<file path="src/rtl/uart_pkg.sv">
// Shared definitions for the memory-mapped UART: register addresses, CON bit positions, FSM states.
// Build option UART_RX_FIFO_EN (see uart_ctrl) selects a 4-entry RX FIFO instead of a holding register.
package uart_pkg;

    localparam logic [31:0] UART_TXD_ADDR = 32'h4000_0018;
    localparam logic [31:0] UART_RXD_ADDR = 32'h4000_001C;
    localparam logic [31:0] UART_CON_ADDR = 32'h4000_0020;

    localparam int CON_TX_IRQ_EN = 0;
    localparam int CON_RX_IRQ_EN = 1;
    localparam int CON_TX_DONE   = 2;
    localparam int CON_RX_VALID  = 3;
    localparam int CON_TX_BUSY   = 4;
    localparam int CON_OVERRUN   = 5;
    localparam int CON_FRAME_ERR = 6;

    typedef enum logic [1:0] {
        IDLE  = 2'd0,
        START = 2'd1,
        DATA  = 2'd2,
        STOP  = 2'd3
    } uart_state_e;

endpackage

</file>
<file path="src/rtl/uart_rx_core.sv">
// 8N1 receiver: two-flop synchronizer plus mid-bit sampling FSM; pulses rx_strobe (good byte)
// or rx_ferr (bad stop bit) for one cycle, combinationally during the stop-bit sample cycle.
module uart_rx_core
    import uart_pkg::*;
#(
    parameter int CLKS_PER_BIT = 5208
) (
    input  logic       clk,
    input  logic       reset,
    input  logic       rx,
    output logic       rx_strobe,
    output logic [7:0] rx_byte,
    output logic       rx_ferr
);

    localparam int CW = $clog2(CLKS_PER_BIT);
    localparam logic [CW-1:0] CNT_MAX  = CW'(CLKS_PER_BIT - 1);
    localparam logic [CW-1:0] CNT_HALF = CW'(CLKS_PER_BIT / 2 - 1);

    logic          r_sync1;
    logic          r_sync2;
    uart_state_e   r_state;
    uart_state_e   w_state_nxt;
    logic [CW-1:0] r_cnt;
    logic [2:0]    r_bit;
    logic [7:0]    r_shift;
    logic          w_cnt_end;
    logic          w_cnt_half;

    assign w_cnt_end  = (r_cnt == CNT_MAX);
    assign w_cnt_half = (r_cnt == CNT_HALF);
    assign rx_byte    = r_shift;

    always_ff @(posedge clk or negedge reset) begin
        if (!reset) begin
            r_sync1 <= 1'b1;
            r_sync2 <= 1'b1;
        end else begin
            r_sync1 <= rx;
            r_sync2 <= r_sync1;
        end
    end

    always_comb begin
        w_state_nxt = r_state;
        rx_strobe   = 1'b0;
        rx_ferr     = 1'b0;
        case (r_state)
            IDLE:  if (!r_sync2) w_state_nxt = START;
            // A start bit that is high again at mid-bit was only a glitch.
            START: if (w_cnt_half) w_state_nxt = r_sync2 ? IDLE : DATA;
            DATA:  if (w_cnt_end && (r_bit == 3'd7)) w_state_nxt = STOP;
            STOP: begin
                if (w_cnt_end) begin
                    w_state_nxt = IDLE;
                    rx_strobe   = r_sync2;
                    rx_ferr     = !r_sync2;
                end
            end
            default: w_state_nxt = IDLE;
        endcase
    end

    always_ff @(posedge clk or negedge reset) begin
        if (!reset) begin
            r_state <= IDLE;
            r_cnt   <= '0;
            r_bit   <= 3'd0;
            r_shift <= 8'h00;
        end else begin
            r_state <= w_state_nxt;
            if ((r_state == IDLE) || (r_state != w_state_nxt) || w_cnt_end)
                r_cnt <= '0;
            else
                r_cnt <= r_cnt + 1'b1;
            if (r_state != DATA)
                r_bit <= 3'd0;
            else if (w_cnt_end)
                r_bit <= r_bit + 3'd1;
            if ((r_state == DATA) && w_cnt_end)
                r_shift <= {r_sync2, r_shift[7:1]};
        end
    end

endmodule

</file>
<file path="src/rtl/uart_ctrl.sv">
// Memory-mapped 8N1 UART (TXD/RXD/CON registers, level irq) on the CPU peripheral bus.
// Define UART_RX_FIFO_EN for a 4-entry RX FIFO; otherwise RX uses a single holding register.
module uart_ctrl
    import uart_pkg::*;
#(
    parameter int CLKS_PER_BIT = 5208
) (
    input  logic        clk,
    input  logic        reset,
    input  logic        rd,
    input  logic        wr,
    input  logic [31:0] addr,
    input  logic [31:0] wdata,
    output logic [31:0] rdata,
    input  logic        rx,
    output logic        tx,
    output logic        irq
);

    localparam int CW = $clog2(CLKS_PER_BIT);
    localparam logic [CW-1:0] CNT_MAX = CW'(CLKS_PER_BIT - 1);

    logic w_txd_wr, w_con_wr, w_rxd_rd, w_con_rd;
    assign w_txd_wr = wr && (addr == UART_TXD_ADDR);
    assign w_con_wr = wr && (addr == UART_CON_ADDR);
    assign w_rxd_rd = rd && (addr == UART_RXD_ADDR);
    assign w_con_rd = rd && (addr == UART_CON_ADDR);

    logic w_unused_ok;
    assign w_unused_ok = &{1'b0, wdata[31:8]};

    uart_state_e   r_tx_state, w_tx_state_nxt;
    logic [CW-1:0] r_tx_cnt;
    logic [2:0]    r_tx_bit, w_tx_bit_nxt;
    logic [7:0]    r_txd;
    logic          r_tx, w_tx_nxt, w_tx_done_set, w_tx_busy, w_tx_cnt_end;

    assign w_tx_cnt_end = (r_tx_cnt == CNT_MAX);
    assign w_tx_busy    = (r_tx_state != IDLE);
    assign tx           = r_tx;

    always_comb begin
        w_tx_state_nxt = r_tx_state;
        w_tx_bit_nxt   = r_tx_bit;
        w_tx_done_set  = 1'b0;
        w_tx_nxt       = 1'b1;
        case (r_tx_state)
            IDLE:  if (w_txd_wr) w_tx_state_nxt = START;
            START: if (w_tx_cnt_end) w_tx_state_nxt = DATA;
            DATA: begin
                if (w_tx_cnt_end) begin
                    w_tx_bit_nxt = r_tx_bit + 3'd1;
                    if (r_tx_bit == 3'd7) w_tx_state_nxt = STOP;
                end
            end
            STOP: begin
                if (w_tx_cnt_end) begin
                    w_tx_state_nxt = IDLE;
                    w_tx_done_set  = 1'b1;
                end
            end
            default: w_tx_state_nxt = IDLE;
        endcase
        // The pin is registered from the next state so it never glitches on decode.
        case (w_tx_state_nxt)
            START:   w_tx_nxt = 1'b0;
            DATA:    w_tx_nxt = r_txd[w_tx_bit_nxt];
            default: w_tx_nxt = 1'b1;
        endcase
    end

    always_ff @(posedge clk or negedge reset) begin
        if (!reset) begin
            r_tx_state <= IDLE;
            r_tx_cnt   <= '0;
            r_tx_bit   <= 3'd0;
            r_txd      <= 8'h00;
            r_tx       <= 1'b1;
        end else begin
            r_tx_state <= w_tx_state_nxt;
            r_tx_bit   <= w_tx_bit_nxt;
            r_tx       <= w_tx_nxt;
            if ((r_tx_state == IDLE) || w_tx_cnt_end)
                r_tx_cnt <= '0;
            else
                r_tx_cnt <= r_tx_cnt + 1'b1;
            if (w_txd_wr && (r_tx_state == IDLE))
                r_txd <= wdata[7:0];
        end
    end

    logic       w_rx_strobe, w_rx_ferr;
    logic [7:0] w_rx_byte;

    uart_rx_core #(
        .CLKS_PER_BIT(CLKS_PER_BIT)
    ) u_rx_core (
        .clk       (clk),
        .reset     (reset),
        .rx        (rx),
        .rx_strobe (w_rx_strobe),
        .rx_byte   (w_rx_byte),
        .rx_ferr   (w_rx_ferr)
    );

    logic       w_rx_valid, w_rx_pop, w_rx_push, w_ovr_set;
    logic [7:0] w_rx_head;

`ifdef UART_RX_FIFO_EN
    logic [7:0] r_fifo [4];
    logic [1:0] r_wptr, r_rptr;
    logic [2:0] r_count;
    logic       w_full;

    assign w_full     = (r_count == 3'd4);
    assign w_rx_valid = (r_count != 3'd0);
    assign w_rx_pop   = w_rxd_rd && w_rx_valid;
    assign w_rx_push  = w_rx_strobe && (!w_full || w_rx_pop);
    assign w_ovr_set  = w_rx_strobe && w_full && !w_rx_pop;
    assign w_rx_head  = r_fifo[r_rptr];

    always_ff @(posedge clk) begin
        if (w_rx_push) r_fifo[r_wptr] <= w_rx_byte;
    end

    always_ff @(posedge clk or negedge reset) begin
        if (!reset) begin
            r_wptr  <= 2'd0;
            r_rptr  <= 2'd0;
            r_count <= 3'd0;
        end else begin
            if (w_rx_push) r_wptr <= r_wptr + 2'd1;
            if (w_rx_pop)  r_rptr <= r_rptr + 2'd1;
            r_count <= r_count + {2'b00, w_rx_push} - {2'b00, w_rx_pop};
        end
    end
`else
    logic [7:0] r_rx_data;
    logic       r_rx_vld;

    assign w_rx_valid = r_rx_vld;
    assign w_rx_pop   = w_rxd_rd && r_rx_vld;
    assign w_rx_push  = w_rx_strobe && (!r_rx_vld || w_rx_pop);
    assign w_ovr_set  = w_rx_strobe && r_rx_vld && !w_rx_pop;
    assign w_rx_head  = r_rx_data;

    always_ff @(posedge clk or negedge reset) begin
        if (!reset) begin
            r_rx_data <= 8'h00;
            r_rx_vld  <= 1'b0;
        end else begin
            if (w_rx_push) r_rx_data <= w_rx_byte;
            r_rx_vld <= w_rx_push | (r_rx_vld & ~w_rx_pop);
        end
    end
`endif

    logic r_tx_irq_en, r_rx_irq_en, r_tx_done, r_overrun, r_frame_err, r_irq;

    // Sticky bits: a new event in the clearing cycle wins so it is never lost.
    always_ff @(posedge clk or negedge reset) begin
        if (!reset) begin
            r_tx_irq_en <= 1'b0;
            r_rx_irq_en <= 1'b0;
            r_tx_done   <= 1'b0;
            r_overrun   <= 1'b0;
            r_frame_err <= 1'b0;
            r_irq       <= 1'b0;
        end else begin
            if (w_con_wr) begin
                r_tx_irq_en <= wdata[CON_TX_IRQ_EN];
                r_rx_irq_en <= wdata[CON_RX_IRQ_EN];
            end
            r_tx_done   <= w_tx_done_set | (r_tx_done & ~w_con_rd);
            r_overrun   <= w_ovr_set | (r_overrun & ~w_con_rd);
            r_frame_err <= w_rx_ferr | (r_frame_err & ~w_con_rd);
            r_irq       <= (r_tx_irq_en & r_tx_done) | (r_rx_irq_en & w_rx_valid);
        end
    end

    assign irq = r_irq;

    always_comb begin
        rdata = 32'h0;
        if (rd) begin
            case (addr)
                UART_TXD_ADDR: rdata = {24'h0, r_txd};
                UART_RXD_ADDR: if (w_rx_valid) rdata = {24'h0, w_rx_head};
                UART_CON_ADDR: begin
                    rdata[CON_TX_IRQ_EN] = r_tx_irq_en;
                    rdata[CON_RX_IRQ_EN] = r_rx_irq_en;
                    rdata[CON_TX_DONE]   = r_tx_done;
                    rdata[CON_RX_VALID]  = w_rx_valid;
                    rdata[CON_TX_BUSY]   = w_tx_busy;
                    rdata[CON_OVERRUN]   = r_overrun;
                    rdata[CON_FRAME_ERR] = r_frame_err;
                end
                default: rdata = 32'h0;
            endcase
        end
    end

endmodule
</file>
<file path="config.mk">
export PLATFORM = asap7
export DESIGN_NAME = uart_ctrl
export DESIGN_NICKNAME = d
export VERILOG_FILES = /design/src/rtl/uart_pkg.sv /design/src/rtl/uart_rx_core.sv /design/src/rtl/uart_ctrl.sv
export SDC_FILE = /design/constraint.sdc
export NUM_CORES = 1
export LEC_CHECK = 0
export BUFFER_PORTS_ARGS = -buffer_cell BUFx3_ASAP7_75t_R
export CORE_ASPECT_RATIO = 0.5
export CORE_UTILIZATION = 55
export CORNER = BC
export CTS_CLUSTER_SIZE = 20
export DETAILED_ROUTE_END_ITERATION = 6
export GPL_TIMING_DRIVEN = 0
export PLACE_DENSITY = 0.82
export SYNTH_ARGS = -nofsm -noshare
export SYNTH_HDL_FRONTEND = slang
export SYNTH_SLANG_ARGS = --single-unit
</file>
<file path="constraint.sdc">
# times in ps, capacitances in fF
create_clock -name clk -period 330 [get_ports clk]
set_input_delay 49.5 -clock clk [delete_from_list [all_inputs] [get_ports clk]]
set_output_delay 49.5 -clock clk [all_outputs]
set_load 1 [all_outputs]
</file>
==> reports/qor.tcl, run 1 <==
set qor(fin_crit_ps) 294
set qor(vias) 4118
set qor(ys_types) 29
set qor(setup-violations-final) 0
set qor(synth-seq-area-share_pct) 46.6
set qor(m2_usage_pct) 17.6
set qor(finalHoldViolCount) 0
set qor(grt.overflow.total) 0
set qor(cts_root_buf) {BUFx4_ASAP7_75t_R}
set qor(footprint_of_the_multi_input_gates_um2) 25.8
set qor(detail_route.vias_per_cell) 6.70
set qor(grt.m3_usage_pct) 17.0
set qor(hpwl_um) 784
set qor(cts.path.max_buffers) 2
set qor(dp_slack_ps) 36.9
set qor(crit_path_max_incr_delay_ps) 38
set qor(synthesis.area_um2) 56.9
set qor(globalRouteTotalUtil_pct) 8.55
set qor(synth.yosys.warnings) 1
set qor(cts_htree_levels) 3
set qor(crit_family) {simple AND/OR/NAND/NOR gates}
set qor(insertedDiodeCount) 0
set qor(critPathRequiredTime_ps) 281
set qor(fin_worst_skew_ps) 3.46
set qor(clock_sinks) 70
set qor(dominantRegCellSynth) {DFFASRHQNx1_ASAP7_75t_R}
set qor(floorplan.die_area_um2) 151
set qor(hp-class) {in2reg}
set qor(wire_length_of_the_first_global_routing_pass_um) 1680
set qor(finalNetCount) 628
set qor(worst_setup_hold_path_clk_slew_ps) 18
set qor(ys_async_sr_fraction_pct) 100
set qor(instances_no_fill) 615
set qor(wl_um) 1020
set qor(critical_path.endpoint_type) {primary output}
set qor(seqCellArea_um2) 26.5
set qor(r2r_slack_ps) 61
set qor(tritoncts) {built}
set qor(post_synth_inst_count) 401
set qor(post_route_cells_drive_above_1_share_pct) 32.0
set qor(grt_pass1_vias) 3767
set qor(area_growth_pct) 21.3
set qor(place_inst) 599
set qor(power_density_nw_per_um2) 7220
set qor(yosysTopAreaCellShare_pct) 46.6
set qor(boundaryPins) 103
set qor(cp.arrival_ps) 245
set qor(rows) 26
set qor(cts-buffers-inserted) 9
set qor(crit_path_top_delay_cell) {OR5x1_ASAP7_75t_R}
set qor(core_um2) 100
set qor(place.port_buffers) 54
set qor(power.ir.vdd_worst_mv) 2.49
set qor(detailedRoute.firstIterationViolations) 96
set qor(chipHeight_um) 9.19
set qor(crit_chain) {BUFx3, OR4x1, OR5x1, OR3x1, OR3x1, OA222x2, NOR2x1, BUFx3}
set qor(crit_fanout) 7
set qor(status) {completed}
set qor(dpl-instance-area_um2) 67.2
set qor(final_area_um2) 69.0
set qor(synthDominantAreaCellType) {DFFASRHQNx1_ASAP7_75t_R}
set qor(postSynthAreaPerCell_um2) 0.142
set qor(globalRoute.busiestLayer) {M2}
set qor(post-synth-top-count-cell) {DFFASRHQNx1_ASAP7_75t_R}
set qor(initial_core_util_pct) 56.6
set qor(leakage_nw) 38.7
set qor(maxCapViolations) 0
set qor(setup_repair_after_global_routing_missed_its_margin) {no}
set qor(clkLatencyLatePin_ps) 47
set qor(fillerInstances) 552
set qor(crit_buf_inv) 2
set qor(critPathKind) {in2out}
set qor(critical_path_startpoint_category) {input port}
set qor(grt_util_m4_pct) 3.52
set qor(tightest_slew_ps) 188
set qor(wl_per_cell_um) 1.65
set qor(drt_first_pass_iters) 4
set qor(gp_routability_congestion) 0.594
set qor(fin_tns_setup_ps) 0
set qor(fin_ws_ps) 35.7
set qor(netlist_top_cells_count) {70 x DFFASRHQNx1_ASAP7_75t_R, 40 x INVx1_ASAP7_75t_R, 34 x AND3x1_ASAP7_75t_R}
set qor(remaining_drc_errors) 0
set qor(achievable-frequency_mhz) 3400
set qor(ys_top_cells_by_area) {DFFASRHQNx1_ASAP7_75t_R 47%, AND3x1_ASAP7_75t_R 5.2%, NAND2x1_ASAP7_75t_R 4.5%}
set qor(timing_max_transition_violations_final) 0
set qor(yosys_register_bits) 70
set qor(grt_max_degree) 71
set qor(dieWidth_um) 16.4
set qor(tightest_slew_margin_relative_to_the_limit_pct) 41.4
set qor(antenna_left) 0
set qor(timing.final.crit_share_pct) 89.2
-- what timing repair did --
item	4_1_cts	5_1_grt
setup endpoints to repair	0	0
setup buffers	0	0
resized for setup	0	0
hold buffers	1	0
hold endpoints to repair	1	0
-- state kept, by name, indices dropped and copies added (netlist names), 2 cells and up --
| register | flops |
|---|---|
| r_tx_cnt | 13 |
| r_tx_state | 2 |
| u_rx_core.rx_byte | 8 |
| u_rx_core.r_bit | 3 |
| r_tx_bit | 3 |
| r_txd | 8 |
| u_rx_core.r_state | 2 |
| r_rx_data | 8 |
| u_rx_core.r_cnt | 13 |
-- cells by family after synthesis --
family / after synthesis / synth area share [%]
AND/OR/NAND/NOR: 180 / 29.2
buffers and inverters: 75 / 7.82
flip-flops: 70 / 46.6
AO/OA/AOI/OAI: 64 / 13.4
XOR/XNOR: 10 / 2.82
other: 2 / 0.154
-- layout by cell type, fill, tap and decap left out, types with 6 or more instances in the layout --
cell / synthesis / layout
OA222x2_ASAP7_75t_R: 6 / 6
OR4x1_ASAP7_75t_R: 21 / 21
TIELOx1_ASAP7_75t_R: 1 / 24
NAND2x1_ASAP7_75t_R: 29 / 29
BUFx4_ASAP7_75t_R: 0 / 9
AND3x1_ASAP7_75t_R: 34 / 34
OR3x1_ASAP7_75t_R: 28 / 28
OR2x2_ASAP7_75t_R: 12 / 12
XNOR2x2_ASAP7_75t_R: 6 / 6
BUFx3_ASAP7_75t_R: 0 / 54
AO21x1_ASAP7_75t_R: 6 / 6
AOI21x1_ASAP7_75t_R: 18 / 18
DFFASRHQNx1_ASAP7_75t_R: 70 / 70
OAI21x1_ASAP7_75t_R: 9 / 9
AND2x2_ASAP7_75t_R: 25 / 25
OR5x1_ASAP7_75t_R: 7 / 7
NOR2x1_ASAP7_75t_R: 14 / 14
INVx1_ASAP7_75t_R: 40 / 40
OA21x2_ASAP7_75t_R: 18 / 18
TIEHIx1_ASAP7_75t_R: 1 / 70
BUFx2_ASAP7_75t_R: 33 / 35
-- area by class of cell --
cell class / count / area share [%]
sequential: 70 / 38.4
tap: 52 / 2.20
clock inverter: 2 / 0.232
buffer: 35 / 3.91
timing repair buffer: 55 / 6.95
tie: 94 / 5.96
clock buffer: 13 / 2.37
inverter: 40 / 2.53
multi-input combinational: 254 / 37.4
-- path summary, 6_finish.rpt --
path	startpoint	end	cells past startpoint
min in group asynchronous	reset	u_rx_core.r_cnt[5]$_DFF_PN0_	1
worst min register to register	u_rx_core.r_sync1$_DFF_PN1_	u_rx_core.r_sync2$_DFF_PN1_	1
worst min-delay path	rx	u_rx_core.r_sync1$_DFF_PN1_	2
worst max-delay path	addr[20]	rdata[4]	8
max in group asynchronous	reset	tx$_DFF_PN1_	1
worst max register to register	r_tx_cnt[0]$_DFF_PN0_	tx$_DFF_PN1_	7
-- routing by layer --
layer  wire [um]  up-vias
M7             0        -
M2           337     2201
M1             -     1583
M3           504      262
M4           103       72
M5            70        0
M6             0        0
-- worst register-to-register path, delay by kind of cell (launching register included) --
family	cells	stage delay, ps
simple gates	4	150
compound gates	2	27
flops	1	58
xor+xnor	1	30
-- power breakdown --
part | switching (mW) | internal (mW) | total [mW]
Combinational | 0.0225 | 0.0193 | 0.0419
Sequential | 0.000350 | 0.217 | 0.218
Clock | 0.113 | 0.126 | 0.239
-- metrics by stage --
stage               hold slack [ps]  total power, mW  utilization (%)
global placement               31.1            0.264             66.9
finish                         11.0            0.498             68.7
global route                   8.75            0.512             68.7
detailed placement             31.5            0.265             66.9
floorplan                      23.7            0.241                -
CTS                            10.1            0.498             68.7
Note: power is estimated with default switching activity, not from simulation.
==> inputs of run 2 (changes only) <==
CORE_ASPECT_RATIO = 0.8   (was 0.5)
==> reports/qor.tcl, run 2 (synthesis results as in run 1) <==
set qor(r2r_slack_ps) 57 ;# -4 ps
set qor(critPathKind) {in2out}
set qor(chipHeight_um) 11.1 ;# +21%
set qor(leading_cell_types_in_the_layout_fill_and_taps_excluded) {70 x DFFASRHQNx1_ASAP7_75t_R, 70 x TIEHIx1_ASAP7_75t_R, 54 x BUFx3_ASAP7_75t_R, 40 x INVx1_ASAP7_75t_R}
set qor(tritoncts) {built}
set qor(boundaryPins) 103 ;# unchanged
set qor(tightest_slew_margin_relative_to_the_limit_pct) 43.4 ;# +2.1 points
set qor(crit_chain) {BUFx3, OR4x1, OR5x1, OR3x1, OR3x1, OA222x2, NOR2x1, BUFx3}
set qor(setup_repair_after_global_routing_missed_its_margin) {no}
set qor(post_cts.resized_instances) 0 ;# unchanged
set qor(grt_max_degree) 71 ;# unchanged
set qor(finish.utilization_pct) 68.6 ;# -0.11 points
set qor(detailedRoute.firstIterationViolations) 109 ;# +14%
set qor(initial_core_util_pct) 56.3 ;# -0.33 points
set qor(hp-class) {in2reg}
set qor(crit_family) {simple AND/OR/NAND/NOR gates}
set qor(core_um2) 101 ;# +0.58%
set qor(place_inst) 613 ;# +2.3%
set qor(critical_path.endpoint_type) {primary output}
set qor(critical_path_startpoint_category) {input port}
set qor(power_density_nw_per_um2) 6970 ;# -3.5%
set qor(fin_crit_ps) 298 ;# +3.31 ps
set qor(vias) 4184 ;# +1.6%
set qor(drt_first_pass_iters) 4 ;# unchanged
set qor(achievable-frequency_mhz) 3360 ;# -1.1%
set qor(final_area_um2) 69.3 ;# +0.42%
set qor(grt_pass1_vias) 3951 ;# +4.9%
set qor(cts_htree_levels) 3 ;# unchanged
set qor(tightest_slew_ps) 181 ;# -6.67 ps
set qor(insertedDiodeCount) 0 ;# unchanged
set qor(wire_length_on_m2_um) 386 ;# +15%
set qor(dieWidth_um) 13.4 ;# -18%
set qor(clock_sinks) 70 ;# unchanged
set qor(crit_fanout) 7 ;# unchanged
set qor(critPathRequiredTime_ps) 281 ;# about the same
set qor(wl_um) 1100 ;# +8.2%
set qor(crit_buf_inv) 2 ;# unchanged
set qor(antenna_left) 0 ;# unchanged
set qor(power.ir.vdd_worst_mv) 2.08 ;# -16%
set qor(setup-violations-final) 0 ;# unchanged
set qor(remaining_drc_errors) 0 ;# unchanged
set qor(worst_setup_hold_path_clk_slew_ps) 19 ;# about the same
set qor(finalHoldViolCount) 0 ;# unchanged
set qor(dp_slack_ps) 34.4 ;# -2.57 ps
set qor(cts.path.max_buffers) 2 ;# unchanged
set qor(crit_path_max_incr_delay_ps) 38 ;# about the same
set qor(dpl-instance-area_um2) 67.6 ;# +0.61%
set qor(largestRegisters) {r_tx_cnt x13, u_rx_core.r_cnt x13}
set qor(place.port_buffers) 54 ;# unchanged
set qor(globalRouteTotalUtil_pct) 9.41 ;# +0.86 points
set qor(crit_path_top_delay_cell) {OR5x1_ASAP7_75t_R}
set qor(clkLatencyLatePin_ps) 47 ;# about the same
set qor(finalNetCount) 628 ;# unchanged
set qor(fin_ws_ps) 32.3 ;# -3.31 ps
set qor(floorplan.die_area_um2) 148 ;# -1.5%
set qor(hpwl_um) 861 ;# +9.8%
set qor(timing_max_transition_violations_final) 0 ;# unchanged
set qor(grt.overflow.total) 0 ;# unchanged
set qor(instances_no_fill) 630 ;# +2.4%
set qor(cts-buffers-inserted) 9 ;# unchanged
set qor(status) {completed}
set qor(maxCapViolations) 0 ;# unchanged
set qor(report.power.total_mw) 0.483 ;# -3.1%
set qor(leakage_nw) 38.5 ;# -0.38%
set qor(cts_root_buf) {BUFx4_ASAP7_75t_R}
set qor(fin_tns_setup_ps) 0 ;# unchanged
set qor(fin_worst_skew_ps) 3.32 ;# -0.138 ps
set qor(detail_route.vias_per_cell) 6.64 ;# -0.82%
set qor(wire_length_of_the_first_global_routing_pass_um) 1800 ;# +7.5%
set qor(timing.final.crit_share_pct) 90.2 ;# +1.0 points
set qor(m4WireLength_um) 95 ;# -7.8%
set qor(rows) 33 ;# +27%
set qor(cp.arrival_ps) 248 ;# +3 ps
set qor(final.hold.worst_slack_ps) 9.84 ;# -1.13 ps
set qor(area_growth_pct) 21.8
set qor(wl_per_cell_um) 1.74 ;# +5.6%
set qor(gp_routability_congestion) 0.564 ;# -5.0%
set qor(post_route_cells_drive_above_1_share_pct) 32.1 ;# +0.12 points
set qor(m3_length_um) 556 ;# +10%
run 2: area by class of cell:
type | count | area [um^2]
clock buffer | 10 | 1.15
clock inverter | 6 | 0.525
buffer | 35 | 2.70
tie | 94 | 4.11
timing repair buffer | 55 | 4.80
tap | 66 | 1.92
sequential | 70 | 26.5
inverter | 40 | 1.75
multi-input combinational | 254 | 25.8
fill | 528 | 31.7
run 2: worst paths after layout:
path                                        startpoint                             to  depth (start not counted)
max                                            addr[7]                       rdata[6]                          8
min                                                 rx    u_rx_core.r_sync1$_DFF_PN1_                          2
max reg2reg                      r_tx_cnt[0]$_DFF_PN0_                   tx$_DFF_PN1_                          7
min reg2reg                u_rx_core.r_sync1$_DFF_PN1_    u_rx_core.r_sync2$_DFF_PN1_                          1
max in group asynchronous                        reset                   tx$_DFF_PN1_                          1
min in group asynchronous                        reset  u_rx_core.r_cnt[10]$_DFF_PN0_                          1
run 2: where the power goes:
part           switching, mW  internal, mW  leakage [nW]
Combinational         0.0229        0.0193          29.3
Sequential          0.000335         0.217          7.91
Clock                  0.127        0.0969          1.30
run 2: layer usage:
metal | global-route usage, % | part of all wire, %
M2 | 20.4 | 35
M4 | 2.88 | 8.7
M3 | 19.4 | 51
M5 | 3.36 | 5.4
M7 | 0 | 0
M6 | 0 | 0
run 2: timing repair:
action	CTS	global route
hold endpoints to repair	1	0
setup buffers	0	0
hold buffers	1	0
endpoints found under the setup margin	0	0
run 2: worst register-to-register path, stage by stage, from the launching register on:
cell and delay [ps]:
DFFASRHQNx1_ASAP7_75t_R 59, OR3x1_ASAP7_75t_R 36, OR5x1_ASAP7_75t_R 46, OR5x1_ASAP7_75t_R 42, XOR2x2_ASAP7_75t_R 31, AND5x1_ASAP7_75t_R 28, AO31x2_ASAP7_75t_R 20, AOI21x1_ASAP7_75t_R 8
==> inputs of run 3 (changes only) <==
SETUP_SLACK_MARGIN = 40.0   (was default)
==> reports/qor.tcl, run 3 (synthesis results as in run 1) <==
set qor(crit_path_max_incr_delay_ps) 34 ;# -4 ps
set qor(finalHoldViolCount) 0 ;# unchanged
set qor(leakage_nw) 38.9 ;# +0.93%
set qor(footprint_of_the_multi_input_gates_um2) 25.8 ;# about the same
set qor(crit_path_top_delay_cell) {OR3x2_ASAP7_75t_R}
set qor(vias) 4178 ;# -0.14%
set qor(power_density_nw_per_um2) 6950 ;# -0.23%
set qor(cp.arrival_ps) 231 ;# -17 ps
set qor(timing.final.crit_share_pct) 85.1 ;# -5.1 points
set qor(clock_sinks) 70 ;# unchanged
set qor(grt.overflow.total) 0 ;# unchanged
set qor(floorplan.die_area_um2) 148 ;# unchanged
set qor(share_seq_of_total_power_pct) 44.9 ;# about the same
set qor(critical_path.endpoint_type) {primary output}
set qor(rows) 33 ;# unchanged
set qor(seqCellArea_um2) 26.5 ;# unchanged
set qor(grt_max_degree) 71 ;# unchanged
set qor(hp-class) {in2reg}
set qor(maxCapViolations) 0 ;# unchanged
set qor(cts_htree_levels) 3 ;# unchanged
set qor(fin_ws_ps) 49.0 ;# +16.7 ps
set qor(insertedDiodeCount) 0 ;# unchanged
set qor(critPathRequiredTime_ps) 281 ;# about the same
set qor(crit_chain) {BUFx3, OR4x1, OR5x1, OR3x1, OR3x2, OA222x2, NOR2x1, BUFx3}
set qor(core_um2) 101 ;# unchanged
set qor(hpwl_um) 861 ;# unchanged
set qor(power.ir.vdd_worst_mv) 2.08 ;# about the same
set qor(cts_root_buf) {BUFx4_ASAP7_75t_R}
set qor(crit_family) {simple AND/OR/NAND/NOR gates}
set qor(fin_crit_ps) 281 ;# -16.7 ps
set qor(critical_path_startpoint_category) {input port}
set qor(boundaryPins) 103 ;# unchanged
set qor(status) {completed}
set qor(largestRegisters) {r_tx_cnt x13, u_rx_core.r_cnt x13}
set qor(grt_pass1_vias) 3955 ;# +0.10%
set qor(clkLatencyLatePin_ps) 47 ;# about the same
set qor(detail_route.vias_per_cell) 6.61 ;# -0.46%
set qor(antenna_left) 0 ;# unchanged
set qor(p_sw_share_pct) 31.1 ;# about the same
set qor(leading_cell_types_in_the_layout_fill_and_taps_excluded) {70 x DFFASRHQNx1_ASAP7_75t_R, 70 x TIEHIx1_ASAP7_75t_R, 56 x BUFx3_ASAP7_75t_R, 40 x INVx1_ASAP7_75t_R}
set qor(initial_core_util_pct) 56.3 ;# unchanged
set qor(chipHeight_um) 11.1 ;# unchanged
set qor(cts-buffers-inserted) 9 ;# unchanged
set qor(setup_repair_after_global_routing_missed_its_margin) {no}
set qor(wl_per_cell_um) 1.75 ;# +0.32%
set qor(wire_length_of_the_first_global_routing_pass_um) 1800 ;# about the same
set qor(post_route_cells_drive_above_1_share_pct) 32.5 ;# +0.42 points
set qor(critPathKind) {in2out}
set qor(remaining_drc_errors) 0 ;# unchanged
set qor(fillerInstances) 527 ;# -0.19%
set qor(crit_buf_inv) 2 ;# unchanged
set qor(worst_setup_hold_path_clk_slew_ps) 18 ;# about the same
set qor(cts.path.max_buffers) 2 ;# unchanged
set qor(path_common_cell) {BUFx3_ASAP7_75t_R}
set qor(fin_worst_skew_ps) 3.13 ;# -0.188 ps
set qor(cell_internal_pwr_mw) 0.333 ;# about the same
set qor(gp_routability_congestion) 0.564 ;# unchanged
set qor(tightest_slew_margin_relative_to_the_limit_pct) 45.9 ;# +2.5 points
set qor(tritoncts) {built}
set qor(drt_first_pass_iters) 4 ;# unchanged
set qor(finalNetCount) 630 ;# +0.32%
set qor(detailedRoute.firstIterationViolations) 106 ;# -2.8%
set qor(timing_max_transition_violations_final) 0 ;# unchanged
set qor(dp_slack_ps) 34.4 ;# unchanged
set qor(fin_tns_setup_ps) 0 ;# unchanged
set qor(place.port_buffers) 54 ;# unchanged
set qor(wl_um) 1110 ;# +0.64%
set qor(power_switching_mw) 0.150 ;# +0.13%
set qor(share_comb_of_total_power_pct) 8.7 ;# about the same
set qor(dieWidth_um) 13.4 ;# unchanged
set qor(area_growth_pct) 22.2
set qor(globalRouteTotalUtil_pct) 9.41 ;# about the same
set qor(achievable-frequency_mhz) 3560 ;# +5.9%
set qor(setup-violations-final) 0 ;# unchanged
set qor(tightest_slew_ps) 173 ;# -8.01 ps
set qor(p_clk_share_pct) 46.3 ;# about the same
set qor(crit_fanout) 7 ;# unchanged
run 3: cell count changes in the layout (fill, tap and decap cells not counted), sizes merged:
cell,delta
BUF,+2
run 3: final timing paths:
kind | cells past startpoint | from | endpoint | slack [ps]
min | 2 | rx | u_rx_core.r_sync1$_DFF_PN1_ | 10
max in group asynchronous | 1 | reset | tx$_DFF_PN1_ | 227
max | 8 | addr[7] | rdata[6] | 49
min reg2reg | 1 | u_rx_core.r_sync1$_DFF_PN1_ | u_rx_core.r_sync2$_DFF_PN1_ | 33
max reg2reg | 7 | r_tx_cnt[0]$_DFF_PN0_ | tx$_DFF_PN1_ | 57
min in group asynchronous | 1 | reset | u_rx_core.r_cnt[10]$_DFF_PN0_ | 27
run 3: timing repair:
item,4_1_cts,5_1_grt
setup buffers,1,1
gates resized for setup,1,0
setup endpoints to repair,5,4
cloned,0,0
pin swaps,2,4
hold buffers,1,0
endpoints found under the hold margin,1,0
run 3: power by group through the flow:
stage	logic, mW	clock network, mW	registers (mW)
after floorplan	0.0181	0	0.223
after global placement	0.0408	0	0.224
after detailed placement	0.0410	0	0.224
after CTS	0.0413	0.225	0.217
after global routing	0.0449	0.234	0.217
final	0.0422	0.224	0.217
run 3: through the flow:
step | util, % | cells | hold WS, ps | power [mW] | instance area, um^2
floorplan | - | 493 | 23.7 | 0.241 | 60.9
global placement | 66.9 | 613 | 31.4 | 0.264 | 67.6
detailed placement | 66.9 | 613 | 33.0 | 0.265 | 67.6
CTS | 68.7 | 631 | 8.97 | 0.484 | 69.4
global route | 68.8 | 632 | 7.40 | 0.496 | 69.5
finish | 68.8 | 632 | 9.94 | 0.483 | 69.5
run 3: cell type report:
type                            instances  area share [%]
Timing Repair Buffer                   57            7.15
Tap cell                               66            2.77
Sequential cell                        70            38.2
Tie cell                               94            5.92
Multi-Input combinational cell        254            37.2
Buffer                                 35            3.88
Clock buffer                           10            1.66
Clock inverter                          6           0.755
Inverter                               40            2.52
run 3: metal layers:
metal	wire [um]	GRT usage [%]
M6	0	0
M5	59	3.36
M7	0	0
M2	382	20.4
M3	564	19.4
M4	99	2.88
